--- config.mk ---
export PLATFORM = asap7
export DESIGN_NAME = rf_wb_arbiter
export DESIGN_NICKNAME = d
export VERILOG_FILES = /design/src/rtl/rf_wb_arbiter.sv
export SDC_FILE = /design/constraint.sdc
export NUM_CORES = 1
export LEC_CHECK = 0
export ABC_AREA = 1
export BUFFER_PORTS_ARGS = -buffer_cell BUFx3_ASAP7_75t_R
export CORE_MARGIN = 1.2
export CORE_UTILIZATION = 46
export CORNER = WC
export DETAILED_ROUTE_END_ITERATION = 7
export HOLD_SLACK_MARGIN = 5.0
export PLACE_DENSITY = 0.75
export SLEW_MARGIN = 0
export SYNTH_ARGS = -nofsm -noshare
export SYNTH_HDL_FRONTEND = slang
export SYNTH_SLANG_ARGS = --single-unit
export TNS_END_PERCENT = 100
--- constraint.sdc ---
# times in ps, capacitances in fF
create_clock -name clk -period 290 [get_ports clk]
set_input_delay 29 -clock clk [delete_from_list [all_inputs] [get_ports clk]]
set_output_delay 29 -clock clk [all_outputs]
set_load 1 [all_outputs]
--- src/rtl/rf_wb_arbiter.sv ---
// Two-requester register-file writeback arbiter with a pending-write scoreboard.
// Requesters are granted combinationally, alternating under contention.
// The winning write is issued to the register file one cycle after the transfer.
// A per-register busy bitmap tracks outstanding writes for hazard checks elsewhere.
module rf_wb_arbiter #(
    parameter int unsigned SB_EN = 1
) (
    input  logic        clk,
    input  logic        rst,

    input  logic        req0_valid,
    input  logic [4:0]  req0_wa,
    input  logic [31:0] req0_wd,
    output logic        req0_ready,

    input  logic        req1_valid,
    input  logic [4:0]  req1_wa,
    input  logic [31:0] req1_wd,
    output logic        req1_ready,

    output logic        rf_we,
    output logic [4:0]  rf_wa,
    output logic [31:0] rf_wd,

    input  logic        sb_set,
    input  logic [4:0]  sb_addr,
    output logic [31:0] busy
);

    localparam int unsigned AW   = 5;
    localparam int unsigned DW   = 32;
    localparam int unsigned NREG = 32;

    // prio names the requester that wins when both are valid
    logic          prio;
    logic          xfer0_c;
    logic          xfer1_c;
    logic          xfer_c;
    logic [AW-1:0] sel_wa_c;
    logic [DW-1:0] sel_wd_c;

    // Grant: lone requester wins, contention resolved by prio, nothing during reset
    always_comb begin
        req0_ready = 1'b0;
        req1_ready = 1'b0;
        if (!rst) begin
            if (req0_valid && (!req1_valid || !prio)) begin
                req0_ready = 1'b1;
            end else if (req1_valid) begin
                req1_ready = 1'b1;
            end
        end
    end

    // Transfer detection and write-payload selection
    always_comb begin
        xfer0_c  = req0_valid && req0_ready;
        xfer1_c  = req1_valid && req1_ready;
        xfer_c   = xfer0_c || xfer1_c;
        sel_wa_c = xfer1_c ? req1_wa : req0_wa;
        sel_wd_c = xfer1_c ? req1_wd : req0_wd;
    end

    // Priority hands the next contention to whoever just lost
    always_ff @(posedge clk) begin
        if (rst) begin
            prio <= 1'b0;
        end else if (xfer0_c) begin
            prio <= 1'b1;
        end else if (xfer1_c) begin
            prio <= 1'b0;
        end
    end

    // Registered write command; writes to x0 are accepted but never enabled
    always_ff @(posedge clk) begin
        if (rst) begin
            rf_we <= 1'b0;
            rf_wa <= '0;
            rf_wd <= '0;
        end else if (xfer_c) begin
            rf_we <= (sel_wa_c != '0);
            rf_wa <= sel_wa_c;
            rf_wd <= sel_wd_c;
        end else begin
            rf_we <= 1'b0;
        end
    end

    generate
        if (SB_EN != 0) begin : g_sb
            logic [NREG-1:0] busy_q;
            logic [NREG-1:0] set_mask_c;
            logic [NREG-1:0] clr_mask_c;

            // One-hot set/clear masks; x0 is never reserved
            always_comb begin
                set_mask_c = '0;
                clr_mask_c = '0;
                if (sb_set && (sb_addr != '0)) begin
                    set_mask_c[sb_addr] = 1'b1;
                end
                if (rf_we) begin
                    clr_mask_c[rf_wa] = 1'b1;
                end
            end

            // Clear first then set, so a same-register collision stays busy
            always_ff @(posedge clk) begin
                if (rst) begin
                    busy_q <= '0;
                end else begin
                    busy_q <= ((busy_q & ~clr_mask_c) | set_mask_c) & ~NREG'(1);
                end
            end

            assign busy = busy_q;
        end else begin : g_no_sb
            logic unused_sb;
            assign unused_sb = ^{sb_set, sb_addr};
            assign busy      = '0;
        end
    endgenerate

endmodule

==> results of run 1 <==
==> metrics by stage <==
stage	utilization, %	std cells	hold slack, ps	worst slack, ps	TNS, ps
6_report	71.55	827	8.890	-52.69	-1173
5_1_grt	71.55	827	6.509	-66.53	-1585
4_1_cts	70.85	823	6.208	-54.49	-990.3
3_5_place_dp	61.79	696	66.29	-20.24	-631.7
3_3_place_gp	61.79	696	65.43	-13.07	-420.7
2_1_floorplan	-	468	40.32	-20.21	-700.6
==> layout by cell type, fill, tap and decap left out <==
| cell | synthesis | layout |
|---|---|---|
| AND2x2 | 2 | 2 |
| AO21x2 | 1 | 1 |
| BUFx4 | 0 | 9 |
| NOR2x2 | 1 | 2 |
| BUFx2 | 22 | 119 |
| AND3x2 | 0 | 2 |
| BUFx6f | 8 | 8 |
| BUFx12f | 0 | 2 |
| NOR2x1 | 6 | 5 |
| AOI21x1 | 67 | 67 |
| INVx3 | 0 | 2 |
| AND3x1 | 24 | 22 |
| BUFx4f | 0 | 7 |
| BUFx3 | 0 | 162 |
| AO21x1 | 101 | 101 |
| INVx1 | 83 | 78 |
| NAND2x1 | 36 | 36 |
| NAND3x1 | 2 | 2 |
| INVx2 | 2 | 6 |
| BUFx10 | 0 | 3 |
| NOR3x1 | 1 | 1 |
| NAND2x2 | 2 | 2 |
| DFFHQNx1 | 70 | 70 |
| OAI21x1 | 39 | 39 |
| TIELOx1 | 1 | 1 |
==> layer usage <==
layer | GRT usage (%) | vias to the layer above | part of all wire [%]
M7 | 0 | - | 0
M6 | 0 | 0 | 0
M5 | 4.654 | 0 | 6.1
M4 | 4.747 | 90 | 12
M3 | 21.88 | 374 | 49
M2 | 20.69 | 2585 | 33
M1 | - | 2077 | -
==> final timing paths <==
check | end | startpoint | slack [ps]
setup / recovery | req1_ready | prio | -53
hold / removal | prio | rst | 9
setup reg to reg | rf_we | prio | -45
hold reg to reg | busy[13] | busy[13] | 98
==> cell families after synthesis <==
logic type | Yosys count
other cells | 1
compound gates | 208
buf+inv | 115
flops | 70
simple gates | 74
==> area by class of cell <==
class | instances | area (sq um) | share of cell area [%]
Timing Repair Buffer | 295 | 25.05 | 30.63
Clock inverter | 1 | 0.07290 | 0.08914
Tap cell | 78 | 2.274 | 2.781
Sequential cell | 70 | 20.41 | 24.96
Clock buffer | 15 | 1.837 | 2.246
Multi-Input combinational cell | 282 | 28.26 | 34.55
Inverter | 85 | 3.835 | 4.689
Tie cell | 1 | 0.04374 | 0.05349
==> flip-flops by register name, summed over array words and instances (netlist names) <==
signal	count
rf_wd	32
busy	31
rf_wa	5
prio	1
rf_we	1
==> tightest hold or removal path, stage by stage <==
cell	delay, ps
BUFx3	25
BUFx2	28
INVx1	12
AND2x2	30
==> report_power, final <==
group / leakage [uW] / internal (uW) / switching, uW
Clock: 0.0334 / 90.8 / 78.3
Sequential: 0.189 / 239 / 6.78
Combinational: 0.869 / 82.2 / 73.6
==> what timing repair did <==
item                                    CTS  global route
hold endpoints to repair                 39             0
resized for setup                        14            15
setup buffers                             3             2
pin swaps                                 2            14
cloned                                    1             2
hold buffers                            107             0
endpoints found under the setup margin   40            58
==> summary.txt, run 1 <==
Status
  – Outcome: complete, but fails checks
  – Violated checks: setup timing

Die
  – Die Y: between 10 and 15 um
  – IO Pins: approximately 160
  – Initial core utilization: approximately half
  – Rows: 39
  – Die width: about 13 um
  – Die ar.: roughly 180 sq um
  – Total core area: approximately 110 sq um

Timing
  – RSZ-0062 raised after global routing: yes
  – Fin. max-slew vios: 0
  – Slew HR: 28.77%
  – Final min period: 342.7 ps
  – Setup Viol. Count Final: 40
  – Final worst clock skew: 5.896 ps
  – Crit share post-route: 118.2%
  – Final worst slack: -52.69 ps
  – Worst-Margin Slew: 227.9 ps
  – Max Clk Rate: 2.918 GHz
  – Hold Vio Cnt, Final: 0

Critical path
  – Worst setup SP type: register
  – Critical Path Slowest Stage Cell: DFFHQNx1
  – CP peak stage delay: ~100 ps
  – Levels on crit path: 5
  – Kind of critical path: register to output pin
  – Critical path capture point type: output pin
  – Top Family by Delay on Critical Path: flip-flops
  – WP buf/inv: 3
  – Crit Path Max Fanout: 3
  – Worst Path Required: ~260 ps
  – CP Cell Sequence: NAND2x2 > NAND2x2 > BUFx6f > INVx2 > BUFx3
  – Crit-path most repeated cell: NAND2x2
  – Data arrival time of the critical path: approximately 310 ps
  – Reg2reg path depth: 7

Synthesis
  – Post-synthesis simple-gate area fraction: around 12%
  – Mapped Nets: 552
  – Most common cell in the netlist: AO21x1
  – Post-synth ARST share: 0%
  – Gate count after technology mapping: 468
  – Share of the synthesized area in the top cell type: a little under two fifths
  – Area share of fa/ha/maj cells after synthesis: 0%
  – Synth area leaders: DFFHQNx1 (37%), AO21x1 (16%), AOI21x1 (14%)
  – Main synth FF type: DFFHQNx1
  – Synthesized area per cell: ~0.12 sq um
  – XOR/XNOR Fraction of Synth Area: 0%
  – Top cell type by total area after synthesis: DFFHQNx1
  – Register bit total from synthesis: 70
  – Post-synth cell types: 18
  – Largest family of logic cells by synthesized area: compound AO/OA/AOI/OAI gates
  – Share of the yosys chip area belonging to registers: around 37%
  – Mapped cell area: about 55 sq um
  – Synth warn: 1
  – Most frequent cells after synthesis: AO21x1 (101), INVx1 (83), DFFHQNx1 (70)
  – Post-synthesis compound-gate area fraction: a little under 40%

Route
  – DRC viols: 0
  – Via count: roughly 5100
  – Routed Antenna Nets: 0
  – M4 Wirelength: ~180 um
  – DR vias/cell: 6.198
  – M3 wire len: ~770 um
  – Initial DRC Count: 82
  – First drt pass iteration count: 4
  – Drt total wl: 1554 um
  – Drt wl/cell: roughly 1.9 um
  – WL M2: just over 500 um

Placement
  – Post-DP Area: a little over 70 sq um
  – I/O Buffers: roughly 150
  – RePlAce Congestion: 0.5517
  – Post-DP HPWL: ~1100 um

Global routing
  – First-pass GRT wire length: about 2500 um
  – Gr usage total: roughly a tenth
  – Vias in the first global route: between 5000 and 6000
  – GRT Residual Overflow: 0
  – Pin count of the biggest net entering global routing: 36

Finish
  – Fillers: around 570
  – Synthesis-to-layout area growth: 48.31%
  – Post-route cell area: ~82 sq um
  – Ant diodes: 0
  – Post-layout net count: slightly above 800
  – Share of cells above drive strength 1: 43.66%

CTS
  – H-tree depth: 3
  – CTS root buffer: BUFx4
  – Total CTS buffers: 9
  – Clock Sinks: 70
  – Clock Tree Buf Depth: 2
  – Reg clk slew, reported paths: roughly 34 ps
  – CTS tree: done
  – Skew-Pair Late Insertion Delay: approximately 90 ps

Pwr
  – Cell Pwr Density: ~7000 nW/um^2
  – Worst VDD drop: slightly above 4 mV
  – Overall Power: around 570 uW
  – Leakage power: 1.091 uW

Min path
  – Hold path depth: 4
  – Worst Hold Class: input port to register

Job
  – Max-cap violations: 0
(Power assumes the default switching activity.)
==> inputs of run 2 (changes only) <==
--- a/config.mk
+++ b/config.mk
@@ -5,14 +5,14 @@
 export SDC_FILE = /design/constraint.sdc
 export NUM_CORES = 1
 export LEC_CHECK = 0
-export ABC_AREA = 1
 export BUFFER_PORTS_ARGS = -buffer_cell BUFx3_ASAP7_75t_R
 export CORE_MARGIN = 1.2
-export CORE_UTILIZATION = 46
+export CORE_UTILIZATION = 47
 export CORNER = WC
 export DETAILED_ROUTE_END_ITERATION = 7
 export HOLD_SLACK_MARGIN = 5.0
-export PLACE_DENSITY = 0.75
+export PLACE_DENSITY = 0.76
+export REMOVE_ABC_BUFFERS = 1
 export SLEW_MARGIN = 0
 export SYNTH_ARGS = -nofsm -noshare
 export SYNTH_HDL_FRONTEND = slang
==> run 2 against run 1 <==
  * The flow still finishes with violations (setup timing)
  * Synthesized cell count shrank 1.5%
  * Sequential cell count is the same
  * Clock skew shrank 0.34 ps
  * Power shrank 1.6%
  * Worst hold slack gained 4.5 ps
  * First-iteration DRC count is the same
  * Clock-buffer cell count is the same
  * Critical path type unchanged
==> summary.txt, run 2 <==
Status
  – Outcome: complete, but fails checks (unchanged)
  – Violated checks: setup timing (unchanged)

Pwr
  – Cell Pwr Density: 6814 nW/um^2 (was 6989 nW/um^2)
  – Worst VDD drop: 3.967 mV (was 4.039 mV)
  – Leakage power: 1.162 uW (was 1.091 uW)

Finish
  – Fillers: 524 (was 565)
  – Number of flip-flops in the largest register: 32 (unchanged)
  – Share of cells above drive strength 1: 56.07% (was 43.66%)
  – Commonest non-fill, non-tap cell in the layout: BUFx3 (unchanged)
  – Most frequent cells in the layout: BUFx3 (155), BUFx2 (91), INVx1 (76) (was BUFx3 (162), BUFx2 (119), AO21x1 (101))
  – Util after Layout: 69.72% (was 71.55%)
  – Multi-input logic area: 31.49 sq um (was 28.26 sq um)
  – FF/Latch Area: 20.41 sq um (unchanged)
  – Most flop-heavy register: rf_wd (unchanged)
  – Ant diodes: 0 (unchanged)
  – Post-layout net count: 787 (was 828)
  – Non-filler instance count after layout: 788 (was 827)
  – Synthesis-to-layout area growth: 44.05% (was 48.31%)

CTS
  – CTS root buffer: BUFx4 (unchanged)
  – Total CTS buffers: 9 (unchanged)
  – H-tree depth: 3 (unchanged)
  – Clock Sinks: 70 (unchanged)
  – Reg clk slew, reported paths: 34 ps (about the same)
  – Skew-Pair Late Insertion Delay: 91 ps (about the same)
  – Clock Tree Buf Depth: 2 (unchanged)
  – CTS tree: done (unchanged)

Placement
  – Cell count after placement: 687 (was 696)
  – I/O Buffers: 154 (unchanged)
  – Post-DP HPWL: 1054 um (was 1082 um)
  – RePlAce Congestion: 0.5189 (was 0.5517)

Synthesis
  – Most frequent cells after synthesis: INVx1 (79), DFFHQNx1 (70), AND2x2 (68) (was AO21x1 (101), INVx1 (83), DFFHQNx1 (70))
  – Post-synth cell types: 21 (was 18)
  – XOR/XNOR Fraction of Synth Area: 0% (unchanged)
  – Mapped cell area: 57.30 sq um (was 55.14 sq um)
  – Gate count after technology mapping: 461 (was 468)
  – Post-synth ARST share: 0% (unchanged)
  – Synthesized area per cell: 0.1243 sq um (was 0.1178 sq um)
  – Top cell type by total area after synthesis: DFFHQNx1 (unchanged)
  – Share of the yosys chip area belonging to registers: 35.62% (was 37.02%)
  – Main synth FF type: DFFHQNx1 (unchanged)
  – Post-synthesis simple-gate area fraction: 21.55% (was 12.45%)
  – Most common cell in the netlist: INVx1 (was AO21x1)
  – Synth warn: 1 (unchanged)
  – Post-synthesis compound-gate area fraction: 32.47% (was 38.63%)
  – Register bit total from synthesis: 70 (unchanged)
  – Share of the synthesized area in the top cell type: 35.62% (was 37.02%)
  – Largest family of logic cells by synthesized area: compound AO/OA/AOI/OAI gates (unchanged)
  – Area share of fa/ha/maj cells after synthesis: 0% (unchanged)
  – Synth area leaders: DFFHQNx1 (36%), AOI21x1 (13%), OA31x2 (12%) (was DFFHQNx1 (37%), AO21x1 (16%), AOI21x1 (14%))

Timing
  – Max Clk Rate: 2.756 GHz (was 2.918 GHz)
  – TNS Setup: -2535 ps (was -1173 ps)
  – Final min period: 362.8 ps (was 342.7 ps)
  – Hold Vio Cnt, Final: 0 (unchanged)
  – Crit share post-route: 125.1% (was 118.2%)
  – Final worst clock skew: 5.553 ps (was 5.896 ps)
  – Final hold slack: 13.42 ps (was 8.890 ps)
  – Slew HR: 32.22% (was 28.77%)
  – Fin. max-slew vios: 0 (unchanged)
  – Setup Viol. Count Final: 40 (unchanged)
  – Worst-Margin Slew: 216.9 ps (was 227.9 ps)
  – Final worst slack: -72.81 ps (was -52.69 ps)
  – RSZ-0062 raised after global routing: yes (unchanged)

Die
  – Die width: 13.44 um (was 13.35 um)
  – Total core area: 118.4 sq um (was 114.3 sq um)
  – Die ar.: 180.7 sq um (was 178.2 sq um)
  – Initial core utilization: 48.40% (was 48.25%)
  – IO Pins: 156 (unchanged)
  – Die Y: 13.44 um (was 13.35 um)
  – Rows: 40 (was 39)

Route
  – Via count: 4933 (was 5126)
  – Initial DRC Count: 82 (unchanged)
  – Routed Antenna Nets: 0 (unchanged)
  – Drt total wl: 1496 um (was 1554 um)
  – DR vias/cell: 6.260 (was 6.198)
  – DRC viols: 0 (unchanged)
  – Drt wl/cell: 1.898 um (was 1.879 um)
  – First drt pass iteration count: 4 (unchanged)

Global routing
  – Vias in the first global route: 4749 (was 5169)
  – Pin count of the biggest net entering global routing: 64 (was 36)
  – Gr usage total: 9.736% (was 10.64%)
  – GRT Residual Overflow: 0 (unchanged)
  – First-pass GRT wire length: 2276 um (was 2461 um)

Min path
  – Worst Hold Class: input port to register (unchanged)
  – Worst hold start: req0_wa[1] (was rst)
  – Hold path depth: 3 (was 4)

Critical path
  – Data arrival time of the critical path: 334 ps (was 314 ps)
  – Critical path capture point type: output pin (unchanged)
  – Worst r2r src: prio (unchanged)
  – Reg2Reg Setup Slack: -68 ps (was -45 ps)
  – Crit Path Max Fanout: 2 (was 3)
  – Reg2reg path depth: 8 (was 7)
  – Kind of critical path: register to output pin (unchanged)
  – Worst setup SP type: register (unchanged)
  – Worst Path Required: 261 ps (about the same)
  – Worst Setup SP: prio (unchanged)

Job
  – Max-cap violations: 0 (unchanged)
## run 2: changes by cell type after synthesis, moves of 6 or more
cell	before	now
AND2x2	2	68
AO21x1	101	36
OAI21x1	39	1
OA31x2	0	32
NAND2x1	36	26
BUFx3	0	8
OR4x1	0	8
BUFx6f	8	1
OR2x2	0	6
OR3x1	0	6
## run 2: layout make-up
type	instances	share of cell area (%)
clock inverters	1	0.08832
multi-input cells	280	38.16
clock buffers	15	2.279
flip-flops and latches	70	24.73
repair buffers	261	27.56
tie cells	1	0.05299
well taps	80	2.826
inverters	80	4.310
## run 2: metrics by stage
stage	setup WS (ps)	total power [uW]	cell area (sq um)
floorplan	-367.4	320.3	54.92
global placement	-43.01	376.1	73.03
detailed placement	-47.92	377.6	73.03
CTS	-69.39	558.1	81.04
global route	-85.85	577.6	82.54
finish	-72.81	562.4	82.54
## run 2: logic make-up after synthesis
family | count (synthesis)
AO/OA/AOI/OAI | 141
buffers and inverters | 110
flip-flops | 70
other | 1
AND/OR/NAND/NOR | 139
## run 2: worst paths after layout
path	endpoint
max reg2reg	rf_wd[7]
min	rf_wa[1]
max	req1_ready
min reg2reg	busy[10]
## run 2: critical path, stage by stage, from the launching register on
cell and delay, ps:
DFFHQNx1 85, AND2x2 40, OR3x1 51, INVx2 18, BUFx6f 27, BUFx6f 22
## run 2: timing repair
item	CTS	global route
setup buffers	3	3
hold buffers	78	0
pin swaps	2	1
gates cloned	0	2
gates resized for setup	4	25
setup endpoints to repair	40	60
hold endpoints to repair	39	0
## run 2: where the power goes
group	switching, uW	internal (uW)	total [uW]
registers	8.40	238	247
logic	60.1	82.6	144
clock network	77.0	94.9	172
total	146	416	562
## run 2: routing by layer
metal,track usage (%),wire (um)
M7,0,0
M6,0,0
M5,3.302,67
M4,6.593,232
M3,18.55,703
M2,19.48,492
==> inputs of run 3 (changes only) <==
--- a/config.mk
+++ b/config.mk
@@ -9,9 +9,10 @@
 export CORE_MARGIN = 1.2
 export CORE_UTILIZATION = 47
 export CORNER = WC
+export CTS_BUF_LIST = BUFx16f_ASAP7_75t_R
 export DETAILED_ROUTE_END_ITERATION = 7
 export HOLD_SLACK_MARGIN = 5.0
-export PLACE_DENSITY = 0.76
+export PLACE_DENSITY = 0.79
 export REMOVE_ABC_BUFFERS = 1
 export SLEW_MARGIN = 0
 export SYNTH_ARGS = -nofsm -noshare
==> run 3 against run 2 <==
  * The run still ends with setup timing unresolved
  * Global-route usage is 0.74 points lower
  * Clock skew down 1.1 ps
  * Critical path depth up 2
  * Routed wire length fell by 11%
  * Sequential power about the same
  * Setup slack improved by 20 ps
  * Worst hold slack lost 2.0 ps
  * Die area did not move
  * Power is 19% higher
  * Sequential cell count unchanged
  * Clock power rose by 68%
  * Via count fell by 10%
  * Critical path type is now register to register
  * Critical endpoint is now rf_wd[11]
  * Largest cell class unchanged
  * Largest power group is now the clock network
==> summary.txt, run 3 (synthesis results as in run 2) <==
Finish
  – Commonest non-fill, non-tap cell in the layout: BUFx3 (unchanged)
  – Most flop-heavy register: rf_wd (unchanged)
  – Post-layout net count: 713 (was 787)
  – Number of flip-flops in the largest register: 32 (unchanged)
  – Most frequent cells in the layout: BUFx3 (154), INVx1 (79), DFFHQNx1 (70) (was BUFx3 (155), BUFx2 (91), INVx1 (76))
  – Share of cells above drive strength 1: 50.32% (was 56.07%)
  – Synthesis-to-layout area growth: 38.63% (was 44.05%)
  – Ant diodes: 0 (unchanged)

Min path
  – Worst Hold Class: input port to register (unchanged)
  – Hold path depth: 3 (unchanged)
  – Worst hold start: sb_addr[1] (was req0_wa[1])
  – Hold EP: busy[16] (was rf_wa[1])

Placement
  – I/O Buffers: 154 (unchanged)
  – RePlAce Congestion: 0.5245 (was 0.5189)
  – Worst slack, placed: -41.91 ps (was -47.92 ps)
  – Post-DP HPWL: 1070 um (was 1054 um)

Route
  – DRC viols: 0 (unchanged)
  – Routed Antenna Nets: 0 (unchanged)
  – DR vias/cell: 6.185 (was 6.260)
  – Via count: 4416 (was 4933)
  – M3 wire len: 612 um (was 703 um)
  – WL M2: 444 um (was 492 um)
  – Drt wl/cell: 1.864 um (was 1.898 um)
  – Drt total wl: 1331 um (was 1496 um)
  – Initial DRC Count: 65 (was 82)
  – M4 Wirelength: 224 um (was 232 um)
  – First drt pass iteration count: 4 (unchanged)

Critical path
  – CP peak stage delay: 78 ps (was 85 ps)
  – Critical Path Slowest Stage Cell: DFFHQNx1 (unchanged)
  – Kind of critical path: register to register (was register to output pin)
  – Crit Path Max Fanout: 8 (was 2)
  – Worst Path Required: 333 ps (was 261 ps)
  – CP Cell Sequence: AND2x2 > OR3x1 > INVx2 > BUFx6f > BUFx12f > AND2x4 > OA31x2 (was AND2x2 > OR3x1 > INVx2 > BUFx6f > BUFx6f)
  – Worst r2r src: prio (unchanged)
  – Critical path capture point type: register (was output pin)
  – Worst setup SP type: register (unchanged)
  – Reg2Reg Setup Slack: -53 ps (was -68 ps)
  – Critical R2R Capture: rf_wd[11] (was rf_wd[7])
  – Reg2reg path depth: 7 (was 8)
  – Data arrival time of the critical path: 386 ps (was 334 ps)

Timing
  – RSZ-0062 raised after global routing: yes (unchanged)
  – Final worst slack: -52.56 ps (was -72.81 ps)
  – Final min period: 342.6 ps (was 362.8 ps)
  – Hold Vio Cnt, Final: 0 (unchanged)
  – Final worst clock skew: 4.438 ps (was 5.553 ps)
  – Worst-Margin Slew: 176.1 ps (was 216.9 ps)
  – Slew HR: 44.98% (was 32.22%)
  – Setup Viol. Count Final: 40 (unchanged)
  – Fin. max-slew vios: 0 (unchanged)
  – Max Clk Rate: 2.919 GHz (was 2.756 GHz)
  – TNS Setup: -1871 ps (was -2535 ps)
  – Crit share post-route: 118.1% (was 125.1%)

Pwr
  – Leakage power: 1.154 uW (was 1.162 uW)
  – Cell Pwr Density: 8421 nW/um^2 (was 6814 nW/um^2)
  – Worst VDD drop: 5.248 mV (was 3.967 mV)

CTS
  – Total CTS buffers: 9 (unchanged)
  – CTS root buffer: BUFx16f (was BUFx4)
  – CTS tree: done (unchanged)
  – Reg clk slew, reported paths: 15 ps (was 34 ps)
  – H-tree depth: 3 (unchanged)
  – Skew-Pair Late Insertion Delay: 64 ps (was 91 ps)
  – Clock Sinks: 70 (unchanged)
  – Clock Tree Buf Depth: 2 (unchanged)
  – Cts hold-fix bufs: 0 (was 78)

Die
  – Rows: 40 (unchanged)
  – IO Pins: 156 (unchanged)
  – Initial core utilization: 48.40% (unchanged)
  – Die Y: 13.44 um (unchanged)
  – Die width: 13.44 um (unchanged)
  – Die ar.: 180.7 sq um (unchanged)
  – Total core area: 118.4 sq um (unchanged)

Global routing
  – GRT Residual Overflow: 0 (unchanged)
  – Vias in the first global route: 4445 (was 4749)
  – Pin count of the biggest net entering global routing: 52 (was 64)
  – First-pass GRT wire length: 2084 um (was 2276 um)
  – Gr usage total: 8.995% (was 9.736%)

Status
  – Violated checks: setup timing (unchanged)
  – Outcome: complete, but fails checks (unchanged)

Job
  – Max-cap violations: 0 (unchanged)
[run 3: cell type report]
type | count | area (sq um)
clock buffer | 10 | 3.208
tie | 1 | 0.04374
clock inverter | 6 | 0.4082
timing repair buffer | 187 | 17.28
multi-input combinational | 280 | 32.24
inverter | 80 | 3.514
tap | 80 | 2.333
fill | 602 | 38.96
sequential | 70 | 20.41
[run 3: per-stage QoR]
step	instances	hold WS, ps	instance area (sq um)	utilization [%]	power, uW
after detailed placement	690	79.25	73.16	61.80	377.6
after global placement	690	78.06	73.16	61.80	376.0
final	714	11.39	79.43	67.09	668.9
after floorplan	431	20.32	54.92	-	320.3
after CTS	712	9.963	78.62	66.40	669.6
after global routing	714	11.15	79.43	67.09	686.4
[run 3: repair_timing]
action | in CTS | in global routing
setup buffers | 5 | 1
pin swaps | 7 | 6
endpoints found under the setup margin | 40 | 40
gates resized for setup | 20 | 12
endpoints found under the hold margin | 0 | 0
gates cloned | 1 | 1
[run 3: worst max path at each step]
stage	from	endpoint	slack, ps	cells after the start
finish	prio	rf_wd[11]	-53	7
global route	prio	req1_ready	-61	5
CTS	prio	req1_ready	-53	5
detailed placement	prio	rf_wd[7]	-42	6
global placement	prio	rf_wd[11]	-38	6
floorplan	req0_valid	rf_wd[0]	-367	2
[run 3: power by group]
| part | switching, uW | internal [uW] |
|---|---|---|
| Clock | 99.1 | 190 |
| Sequential | 8.05 | 241 |
| Combinational | 55.5 | 73.7 |
| Total | 163 | 505 |
[run 3: critical path, delay by kind of cell, from the launching register on]
family                 cells  cell delay, ps
and+or+nand+nor            3             120
buffers and inverters      3              86
AOI/OAI and AO/OA          1              35
DFF                        1              78
[run 3: metal layers]
layer | track usage, % | part of all wire, % | up-vias
M2 | 16.96 | 33 | 2225
M3 | 17.35 | 46 | 283
M1 | - | - | 1839
M7 | 0 | 0 | -
M6 | 0 | 0 | 0
M4 | 7.033 | 17 | 69
M5 | 2.986 | 3.8 | 0
